===== src/rtl/stream_pkg.sv =====
// Shared definitions for the stream transmit path: byte width and hold-FSM state encodings.
// The GAP state exists only when STREAM_HOLD_TX_GAP_EN is defined.
package stream_pkg;

  localparam int unsigned STREAM_DW = 8;

`ifdef STREAM_HOLD_TX_GAP_EN
  typedef enum logic [1:0] {
    ST_IDLE = 2'd0,
    ST_HOLD = 2'd1,
    ST_GAP  = 2'd2
  } state_t;
`else
  typedef enum logic [1:0] {
    ST_IDLE = 2'd0,
    ST_HOLD = 2'd1
  } state_t;
`endif

endpackage


===== src/rtl/stream_fifo.sv =====
// Synchronous FIFO with show-ahead read data; pointers carry an extra MSB
// so full and empty are distinguished from registered state alone.
module stream_fifo #(
  parameter int unsigned ADDR_W = 2,
  parameter int unsigned WIDTH  = 8
) (
  input  logic              clk,
  input  logic              rst,
  input  logic              wr_en,
  input  logic [WIDTH-1:0]  wr_data,
  input  logic              rd_en,
  output logic [WIDTH-1:0]  rd_data,
  output logic              full,
  output logic              empty,
  output logic [ADDR_W:0]   level
);

  localparam int unsigned DEPTH = 2 ** ADDR_W;

  logic [WIDTH-1:0] mem [DEPTH];
  logic [ADDR_W:0]  wr_ptr;
  logic [ADDR_W:0]  rd_ptr;
  logic             do_wr;
  logic             do_rd;

  assign do_wr = wr_en && !full;
  assign do_rd = rd_en && !empty;

  always_ff @(posedge clk or posedge rst) begin
    if (rst) begin
      wr_ptr <= '0;
      rd_ptr <= '0;
    end else begin
      if (do_wr) wr_ptr <= wr_ptr + 1'b1;
      if (do_rd) rd_ptr <= rd_ptr + 1'b1;
    end
  end

  always_ff @(posedge clk) begin
    if (do_wr) mem[wr_ptr[ADDR_W-1:0]] <= wr_data;
  end

  assign rd_data = mem[rd_ptr[ADDR_W-1:0]];
  assign empty   = (wr_ptr == rd_ptr);
  assign full    = (wr_ptr[ADDR_W] != rd_ptr[ADDR_W]) &&
                   (wr_ptr[ADDR_W-1:0] == rd_ptr[ADDR_W-1:0]);
  assign level   = wr_ptr - rd_ptr;

endmodule


===== src/rtl/stream_hold_tx.sv =====
// Buffers upstream bytes and presents each one with valid_out high for HOLD_CYCLES cycles.
// Define STREAM_HOLD_TX_GAP_EN to insert one valid-low GAP cycle after every byte.
module stream_hold_tx
  import stream_pkg::*;
#(
  parameter int unsigned ADDR_W      = 2,
  parameter int unsigned HOLD_CYCLES = 3
) (
  input  logic                 clk,
  input  logic                 rst,
  input  logic [STREAM_DW-1:0] in_data,
  input  logic                 in_valid,
  output logic                 in_ready,
  output logic [STREAM_DW-1:0] data_out,
  output logic                 valid_out,
  output logic [ADDR_W:0]      fifo_level,
  output logic                 busy
);

  localparam logic [3:0] HOLD_LAST = 4'(HOLD_CYCLES - 1);

  state_t               state_q, state_d;
  logic [3:0]           hold_q, hold_d;
  logic [STREAM_DW-1:0] data_q, data_d;
  logic                 valid_q, valid_d;

  logic                 fifo_full;
  logic                 fifo_empty;
  logic [STREAM_DW-1:0] fifo_rd_data;
  logic                 wr_en;
  logic                 pop;
  logic                 load;

  assign in_ready = !fifo_full && !rst;
  assign wr_en    = in_valid && in_ready;

  stream_fifo #(
    .ADDR_W (ADDR_W),
    .WIDTH  (STREAM_DW)
  ) u_fifo (
    .clk     (clk),
    .rst     (rst),
    .wr_en   (wr_en),
    .wr_data (in_data),
    .rd_en   (pop),
    .rd_data (fifo_rd_data),
    .full    (fifo_full),
    .empty   (fifo_empty),
    .level   (fifo_level)
  );

  always_ff @(posedge clk or posedge rst) begin
    if (rst) begin
      state_q <= ST_IDLE;
      hold_q  <= '0;
      data_q  <= '0;
      valid_q <= 1'b0;
    end else begin
      state_q <= state_d;
      hold_q  <= hold_d;
      data_q  <= data_d;
      valid_q <= valid_d;
    end
  end

  // Every path that starts a new byte goes through 'load', so the pop,
  // data capture and counter clear happen in exactly one place.
  always_comb begin
    state_d = state_q;
    hold_d  = hold_q;
    data_d  = data_q;
    valid_d = valid_q;
    pop     = 1'b0;
    load    = 1'b0;

    case (state_q)
      ST_IDLE: begin
        valid_d = 1'b0;
        load    = !fifo_empty;
      end
      ST_HOLD: begin
        if (hold_q == HOLD_LAST) begin
          hold_d = '0;
`ifdef STREAM_HOLD_TX_GAP_EN
          state_d = ST_GAP;
          valid_d = 1'b0;
`else
          if (fifo_empty) begin
            state_d = ST_IDLE;
            valid_d = 1'b0;
          end else begin
            load = 1'b1;
          end
`endif
        end else begin
          hold_d = hold_q + 4'd1;
        end
      end
`ifdef STREAM_HOLD_TX_GAP_EN
      ST_GAP: begin
        valid_d = 1'b0;
        if (fifo_empty) state_d = ST_IDLE;
        else            load    = 1'b1;
      end
`endif
      default: begin
        state_d = ST_IDLE;
        valid_d = 1'b0;
      end
    endcase

    if (load) begin
      pop     = 1'b1;
      data_d  = fifo_rd_data;
      valid_d = 1'b1;
      hold_d  = '0;
      state_d = ST_HOLD;
    end
  end

  assign data_out  = data_q;
  assign valid_out = valid_q;
  assign busy      = (state_q != ST_IDLE) || (fifo_level != '0);

endmodule


===== config.mk =====
export PLATFORM = ihp-sg13g2
export DESIGN_NAME = stream_hold_tx
export DESIGN_NICKNAME = d
export VERILOG_FILES = /design/src/rtl/stream_pkg.sv /design/src/rtl/stream_fifo.sv /design/src/rtl/stream_hold_tx.sv
export SDC_FILE = /design/constraint.sdc
export NUM_CORES = 1
export LEC_CHECK = 0
export ABC_CLOCK_PERIOD_IN_PS = 1700
export BUFFER_PORTS_ARGS = -buffer_cell sg13g2_buf_2
export CELL_PAD_IN_SITES_DETAIL_PLACEMENT = 0
export CELL_PAD_IN_SITES_GLOBAL_PLACEMENT = 2
export CORE_ASPECT_RATIO = 0.8
export CORE_MARGIN = 22
export CORE_UTILIZATION = 25
export DETAILED_ROUTE_END_ITERATION = 8
export GPL_TIMING_DRIVEN = 0
export PLACE_DENSITY = 0.6
export SLEW_MARGIN = 20
export SYNTH_ARGS = -nofsm -noshare
export SYNTH_HDL_FRONTEND = slang
export SYNTH_SLANG_ARGS = --single-unit

===== constraint.sdc =====
create_clock -name clk -period 1.7 [get_ports clk]
set_input_delay 0.085 -clock clk [delete_from_list [all_inputs] [get_ports clk]]
set_output_delay 0.085 -clock clk [all_outputs]
set_load 0.03 [all_outputs]

# == Word level (Yosys, flattened, before mapping) ==
# Memory sizes are Yosys's and may differ from the RTL's. A register that Yosys moved wholly into a read port is not among the register bits.
# Cells that the tools add are included.
# totals
regBits,13
mem_bits_rw,32
input_bits,11
word_cells,50
mem_count,1
# op_classes
add_sub_neg,4
n_eq_ne,8
n_mux,17
reduce_logical,15
# memory_table
name,words,word_bits,read_ports,rd_clocked_by_memory_dff,wr,line_no,rtl
u_fifo.mem,4,8,1,1,1,stream_fifo.sv:20,logic [WIDTH-1:0] mem [DEPTH];
# ops
operator,count
2-to-1 mux 4 bit,3
2-to-1 mux 1 bit,9
"adder 3 x 1 -> 3 bit, second input constant",2
2-to-1 mux 2 bit,3
logical AND 1 bit,5
"adder 4 x 1 -> 4 bit, second input constant",1
"equality test 4 x 2 -> 1 bit, second input constant",1
case mux 2 bit (2 select lines),1
nonzero test 2 bit,2
equality test 3 bit,1
zero test 1 bit,3
"!= test 3 x 2 -> 1 bit, second input constant",1
"!= test 3 bit, second input constant",1
AND reduction 3 bit,1
nonzero test 3 bit,1
subtractor 3 bit,1
"equality test 2 x 1 -> 1 bit, second input constant",1
equality test 2 bit,1
zero test 2 bit,1
"!= test 2 bit, second input constant",1
case mux 1 bit (2 select lines),1
AND reduction 2 bit,1
logical OR 1 bit,1
!= test 1 bit,1

# == Longest topological paths before layout ==
# Gate-level depths: netlist of the first run.
# logic_depth
ltp_word,8
ltp_mapped,7
depth_no_buf,4

# == Hierarchy ==
# From an unflattened synthesis of the first run, not the netlist that was laid out.
# unflattened
hier_cells,203
hier_area_um2,4608.6
# by_module_without_submodules
mod,instances,cells_per_inst,area_each_um2,seq_area_each_um2
stream_fifo,1,124,3298.6,1861.6
stream_hold_tx,1,79,1310.0,685.8

# == Worst setup path before layout of the first run ==
# No wires, ideal clock.
# synth_timing
path_type,in2reg
startpoint,input port rst
endpoint,memory u_fifo.mem[0][0]
arrival_ps,1179
required_time_ps,1578
path_slack_ps,399
cell_stages,4
n_path_buf,0
cell_sequence,inv_1 > nand2_1 > nor4_2 > mux2_1
# synth_via
elab_chain_len,6
# synth_lines
item,line_no,rtl
from (decl),stream_hold_tx.sv:10,"input logic rst,"
zero test 1 bit (no line),-,
logical AND 1 bit,stream_hold_tx.sv:34,assign in_ready = !fifo_full && !rst;
logical AND 1 bit,stream_hold_tx.sv:35,assign wr_en = in_valid && in_ready;
logical AND 1 bit,stream_fifo.sv:26,assign do_wr = wr_en && !full;
2-to-1 mux 1 bit,stream_fifo.sv:40,if (do_wr) mem[wr_ptr[ADDR_W-1:0]] <= wr_data;
2-to-1 mux 1 bit (implied by the code),stream_fifo.sv:40,
to (decl),stream_fifo.sv:20,
# Every way passes these cells.

# == Final worst setup path of the first run ==
# layout_timing
startpoint,register u_fifo.wr_ptr[1]
endpoint,memory u_fifo.mem[3][4]
# layout_via
elab_chain_len,8
# layout_lines
item,line_no,rtl
from (decl),stream_fifo.sv:21,logic [ADDR_W:0] wr_ptr;
from (signal assigned),stream_fifo.sv:34,if (do_wr) wr_ptr <= wr_ptr + 1'b1;
equality test 2 bit,stream_fifo.sv:46,(wr_ptr[ADDR_W-1:0] == rd_ptr[ADDR_W-1:0]);
logical AND 1 bit,stream_fifo.sv:45,assign full = (wr_ptr[ADDR_W] != rd_ptr[ADDR_W]) &&
zero test 1 bit,"stream_fifo.sv:26, stream_hold_tx.sv:34",
logical AND 1 bit,stream_hold_tx.sv:34,
logical AND 1 bit,stream_hold_tx.sv:35,
logical AND 1 bit,stream_fifo.sv:26,
2-to-1 mux 1 bit,stream_fifo.sv:40,
2-to-1 mux 1 bit (implied by the code),stream_fifo.sv:40,
# Several ways; a longest one is shown, not always the timed one.

==> reports/metrics.csv, run 1 <==
stage;metric;value;unit
floorplanning;placeable core region;16500;um^2
routing;total DRC errors in the routed layout;0;
synthesis;number of flip-flops and latches in the synthesized netlist;52;
synthesis;number of warnings printed during yosys synthesis;1;
sta;final count of negative-setup-slack endpoints;0;
clocking;clk sink count;52;
final_layout;growth of design area from synthesis to finish;17.7;%
placed_design;port bufs;24;
routing;total wirelength of the detailed-routed design;7.01;mm
floorplanning;Die H;161;um
critical_path;required time worst endpoint;1.76;ns
critical_path;type of element capturing the critical path;register;
routing;antenna violation net count after detailed routing;0;
grt;GRT Resource Usage Total;0.0331;
routing;DR pass1 iterations;4;
synthesis;share of synthesized area occupied by flip-flops and latches;0.596;
floorplanning;number of top-level pins;25;
sta;Final Hold Viols;0;
critical_path;path type of the worst setup path;register to register;
clocking;Skew-Pair Late Insertion Delay;0.17;ns
sta;Fin Hold WS;0.124;ns
critical_path;Critical Path, Cell by Cell;xnor2_1 > and3_1 > buf_4 > or3_1 > buf_2 > buf_1 > mux2_1;
clocking;CTS Buf Count;9;
sta;fin crit period;1.55;ns
floorplanning;die area;30600;um^2
routing;wire length per cell after detailed routing;29.1;um
critical_path;Buf+Inv Stages, Crit Path;3;
sta;pins over their fanout limit;0;
job;max-cap check violation count;0;
synthesis;synth cell count leaders;52 x dfrbpq_1, 42 x mux2_1, 11 x xnor2_1;
grt;gr ovfl total;0;
sta;Max-slew headroom;0.751;
placed_design;post-detailed-placement half-perimeter wirelength;5.10;mm
pwr;portion of total power attributed to the clock network;0.139;
final_layout;antenna diode count;0;
placed_design;dpl ws;-0.0440;ns
min_path;class of the tightest hold or removal check;input pin to register;
pwr;leakage power;745;nW
pwr;switching share of total power;0.249;
grt;vias in the first global route;1550;
clocking;register clock-pin slew on the reported worst setup and hold paths;0.03;ns
synthesis;instance count of the mapped netlist;164;
critical_path;nature of the critical path startpoint;register;
grt;initial antenna violation count;0;
final_layout;post-route non-filler standard cell count;241;
sta;Final Slew Violations;0;
floorplanning;initial core utilization;0.258;
pwr;portion of total power attributed to combinational logic;0.328;
sta;setup TNS;0;ns
floorplanning;number of placement rows;30;
pwr;cell internal pwr;0.00380;W
routing;vias;1312;
clocking;CTS HTree Levels;3;
routing;DRC violation total after the first TritonRoute iteration;59;
critical_path;Data arrival, critical path;1.61;ns
outcome;result of the run;completed;
synthesis;leading cell type by number of instances after synthesis;dfrbpq_1;
sta;slew at the pin closest to its max-slew limit;0.625;ns
synthesis;Mapped Area;4280;um^2
critical_path;maximum fanout encountered on the critical timing path;8;
final_layout;number of filler cells placed in the layout;1087;
clocking;clock tree from TritonCTS;built;
final_layout;multi-input logic area;1610;um^2
pwr;Flop pwr share;0.534;
pwr;ratio of total power to cell area;1010;nW/um^2
sta;Max Freq;645;MHz
synthesis;flip-flop cell with the highest count after synthesis;dfrbpq_1;
pwr;power spent charging and discharging nets;0.00126;W
final_layout;proportion of layout cells with a drive suffix above 1;0.174;
critical_path;Top Family by Delay on Critical Path;buffers and inverters;
grt;wire length of the first global-routing pass;10.8;mm
pwr;peak supply drop;4.31;mV
synthesis;Post-Synthesis Mean Instance Area;26.1;um^2
floorplanning;tapcell count;0;
clocking;Hold Buf Count CTS;0;
sta;RSZ-0062 raised after global routing;false;
sta;Final Skew;0.00143;ns
clocking;number of buffers between clock root and the deepest sink;2;
critical_path;stage delay of the slowest cell on the critical path;0.29;ns
routing;number of vias per cell after detailed routing;5.44;
synthesis;portion of synthesized cell area occupied by the leading cell type;0.596;
final_layout;Final nets;250;
sta;share of the cycle needed by the critical path after routing;0.912;
placed_design;count of placed standard cells including taps;227;
synthesis;synth unique cells;25;
final_layout;sequential standard cell area;2550;um^2
clocking;clock root buffer;buf_8;
sta;post-layout worst setup margin;0.149;ns
critical_path;slowest cell on the critical path;buf_1;
floorplanning;die width;190;um
synthesis;leading cell types by total area after synthesis;dfrbpq_1 60%, mux2_1 18%, mux4_1 7.1%;
synthesis;most area-hungry cell type in the Yosys netlist;dfrbpq_1;
placed_design;weighted congestion at the end of routability-driven global placement;0.491;
grt;pin count of the biggest net entering global routing;9;
## cell families (layout without fill, tap and decap cells)
family          count (synthesis)  in the layout  synth area share
mux                            50             50             0.249
buf+inv                        12             58            0.0263
flops                          52             52             0.596
simple gates                   30             30            0.0692
xor+xnor                       13             13            0.0441
compound gates                  6              6            0.0136
other cells                     1             32           0.00170
## worst reg2reg max path, delay by kind of cell, from the launching register on
kind	cells	stage delay, ns
DFF	1	0.26
buffers and inverters	3	0.49
xor gates and xnor gates	1	0.20
muxes	1	0.23
and+or+nand+nor	2	0.26
## sequential cells by signal, indices dropped and copies added (netlist names)
register / count
u_fifo.mem: 32
u_fifo.wr_ptr: 3
data_out: 8
hold_q: 4
u_fifo.rd_ptr: 3
valid_out: 1
state_q: 1
## power groups by stage
stage          Combinational [W]  Sequential (W)  Clock [W]
2_1_floorplan            0.00122         0.00275          0
3_3_place_gp             0.00166         0.00273          0
3_5_place_dp             0.00170         0.00273          0
4_1_cts                  0.00171         0.00272   0.000723
5_1_grt                  0.00182         0.00275   0.000760
6_report                 0.00166         0.00270   0.000702
## cell type report
class	instances	share of cell area
clock buffers	9	0.0422
plain buffers	7	0.0169
repair buffers	33	0.0595
flip-flops and latches	52	0.506
inverters	5	0.00541
clock inverters	4	0.00432
multi-input cells	99	0.320
tie cells	32	0.0461
## per-stage QoR
step | util | area, um^2 | total power [W]
6_report | 0.304 | 5030 | 0.00507
4_1_cts | 0.303 | 5010 | 0.00515
3_3_place_gp | 0.285 | 4720 | 0.00440
2_1_floorplan | - | 4500 | 0.00396
3_5_place_dp | 0.289 | 4780 | 0.00443
5_1_grt | 0.304 | 5030 | 0.00533
## worst paths after layout
check	start	end	slack, ns	cells past startpoint
setup / recovery	u_fifo.wr_ptr[1]	u_fifo.mem[3][4]	0.15	7
max in group asynchronous	rst	u_fifo.rd_ptr[2]	0.95	5
hold / removal	in_data[2]	u_fifo.mem[0][2]	0.12	2
hold reg to reg	u_fifo.wr_ptr[2]	u_fifo.wr_ptr[2]	0.31	1
setup reg to reg	u_fifo.wr_ptr[1]	u_fifo.mem[3][4]	0.15	7
min in group asynchronous	rst	u_fifo.wr_ptr[0]	0.28	3
## per-layer routing
layer | track usage | vias to the layer above | wire length [um]
Metal2 | 0.0720 | 552 | 3520
Metal5 | 0 | - | 0
Metal4 | 0 | 0 | 20
Metal1 | - | 754 | -
Metal3 | 0.0612 | 6 | 3460
## layout by cell type (no fill, tap or decap), types with 2 or more instances in the layout
| cell type | n |
|---|---|
| tiehi | 32 |
| nand3_1 | 4 |
| nor2b_1 | 2 |
| o21ai_1 | 5 |
| nand2_1 | 7 |
| buf_8 | 11 |
| dfrbpq_1 | 52 |
| nand2b_1 | 4 |
| xnor2_1 | 11 |
| xor2_1 | 2 |
| nor4_2 | 2 |
| buf_2 | 26 |
| nand4_1 | 2 |
| mux4_1 | 8 |
| buf_4 | 2 |
| mux2_1 | 42 |
| nor2_1 | 4 |
| buf_1 | 10 |
| inv_1 | 9 |
## what timing repair did
item,CTS,global route
resized for setup,0,0
setup buffers,0,1
endpoints found under the setup margin,0,8
Power figures use the tool's default switching activity.
==> run 2: changes to the inputs <==
Settings changed: PLACE_DENSITY 0.6 to 0.53.
==> run 2 against run 1 <==
Net effect:
- clock power rose by 2%
- critical endpoint is now u_fifo.mem[3][3]
- total power rose by 0.68%
- worst hold slack got worse by 0.0030 ns
- worst setup slack got worse by 0.0073 ns
- via count rose by 2.7%
- design area rose by 0.32%
- routed wire length rose by 4.6%
- critical path depth did not move
- cell count did not move
- clock skew rose by 0.0018 ns
- global-route usage rose by 0.14 points
==> reports/metrics.csv, run 2 (same netlist as run 1, synthesis figures left out) <==
stage;metric;value;unit
outcome;result of the run;completed;
sta;final count of negative-setup-slack endpoints;0;
critical_path;path type of the worst setup path;register to register;
sta;RSZ-0062 raised after global routing;false;
final_layout;leading cell type in the layout, fill and taps excluded;dfrbpq_1;
grt;wire length of the first global-routing pass;11.1;mm
sta;Fin Hold WS;0.121;ns
clocking;post-CTS resize count;0;
routing;vias;1347;
clocking;clock root buffer;buf_8;
sta;Final Hold Viols;0;
routing;total wirelength of the detailed-routed design;7.33;mm
placed_design;count of placed standard cells including taps;226;
sta;Max-slew headroom;0.804;
final_layout;Final nets;250;
placed_design;port bufs;24;
sta;slew at the pin closest to its max-slew limit;0.491;ns
clocking;clock tree from TritonCTS;built;
critical_path;nature of the critical path startpoint;register;
sta;share of the cycle needed by the critical path after routing;0.917;
clocking;Skew-Pair Late Insertion Delay;0.18;ns
critical_path;type of element capturing the critical path;register;
final_layout;commonest non-fill, non-tap cells in the layout;52 x dfrbpq_1, 42 x mux2_1, 32 x tiehi, 26 x buf_2, 12 x buf_8;
critical_path;maximum fanout encountered on the critical timing path;8;
floorplanning;initial core utilization;0.258;
pwr;peak supply drop;6.39;mV
floorplanning;tapcell count;0;
grt;vias in the first global route;1546;
routing;DRC violation total after the first TritonRoute iteration;42;
clocking;register clock-pin slew on the reported worst setup and hold paths;0.03;ns
sta;Final Slew Violations;0;
final_layout;max FFs per register;32;
placed_design;post-detailed-placement half-perimeter wirelength;5.17;mm
routing;DR pass1 iterations;2;
floorplanning;Die H;161;um
routing;wire length per cell after detailed routing;30.4;um
final_layout;growth of design area from synthesis to finish;18.1;%
clocking;CTS Buf Count;9;
sta;fin crit period;1.56;ns
sta;Final Skew;0.00322;ns
clocking;clk sink count;52;
routing;antenna violation net count after detailed routing;0;
job;max-cap check violation count;0;
final_layout;proportion of layout cells with a drive suffix above 1;0.178;
routing;wire length on Metal2;3.75;mm
routing;routed wire length on Metal3;3.57;mm
critical_path;Data arrival, critical path;1.62;ns
clocking;CTS HTree Levels;3;
floorplanning;number of placement rows;30;
pwr;ratio of total power to cell area;1010;nW/um^2
critical_path;required time worst endpoint;1.76;ns
placed_design;weighted congestion at the end of routability-driven global placement;0.487;
grt;gr ovfl total;0;
floorplanning;die area;30600;um^2
final_layout;Final Util;0.305;
clocking;number of buffers between clock root and the deepest sink;2;
sta;pins over their fanout limit;0;
pwr;total power;0.00510;W
grt;pin count of the biggest net entering global routing;9;
final_layout;post-route non-filler standard cell count;241;
grt;GRT Resource Usage Total;0.0345;
floorplanning;number of top-level pins;25;
final_layout;antenna diode count;0;
sta;Max Freq;642;MHz
routing;WL Metal4;0;um
floorplanning;die width;190;um
floorplanning;placeable core region;16500;um^2
grt;initial antenna violation count;0;
routing;number of vias per cell after detailed routing;5.59;
min_path;class of the tightest hold or removal check;input pin to register;
routing;total DRC errors in the routed layout;0;
pwr;leakage power;743;nW
run 2: stage by stage:
step,setup TNS [ns],setup WS [ns],cell area (um^2)
final,0,0.142,5050
after detailed placement,-4.37,-0.223,4770
after global placement,-4.58,-0.270,4720
after global routing,0,0.00640,5050
after CTS,0,0.104,5050
after floorplan,0,0.399,4500
run 2: critical path, cell delays in order (launching register included):
cell and delay [ns]:
dfrbpq_1 0.26, xnor2_1 0.22, and3_1 0.18, buf_4 0.12
or3_1 0.09, buf_2 0.09, buf_1 0.27, mux2_1 0.22
run 2: area by class of cell:
class	count	area, um^2
sequential	52	2550
clock inverter	4	21.8
tie	32	232
inverter	5	27.2
clock buffer	9	212
timing repair buffer	33	316
buffer	7	85.3
multi-input combinational	99	1610
fill	1091	11500
run 2: layer usage:
| metal | part of all wire | track usage |
|---|---|---|
| Metal5 | 0 | 0 |
| Metal2 | 0.51 | 0.0798 |
| Metal3 | 0.49 | 0.0600 |
| Metal4 | 0 | 0 |
run 2: worst paths after layout:
kind	slack (ns)	start	depth (start not counted)	endpoint
setup reg to reg	0.14	u_fifo.wr_ptr[1]	7	u_fifo.mem[3][3]
setup / recovery	0.14	u_fifo.wr_ptr[1]	7	u_fifo.mem[3][3]
min in group asynchronous	0.45	rst	3	data_out[6]
hold / removal	0.12	in_data[0]	2	u_fifo.mem[2][0]
max in group asynchronous	0.96	rst	4	data_out[2]
hold reg to reg	0.31	u_fifo.wr_ptr[2]	1	u_fifo.wr_ptr[2]
run 2: what timing repair did:
| action | CTS | global route |
|---|---|---|
| setup endpoints to repair | 16 | 0 |
| setup buffers | 2 | 0 |
| endpoints found under the hold margin | 0 | 0 |
| hold buffers | 0 | 0 |
run 2: where the power goes:
group | switching, W | internal, W
registers | 0.000225 | 0.00248
logic | 0.000750 | 0.000928
clock network | 0.000316 | 0.000397
total | 0.00129 | 0.00381
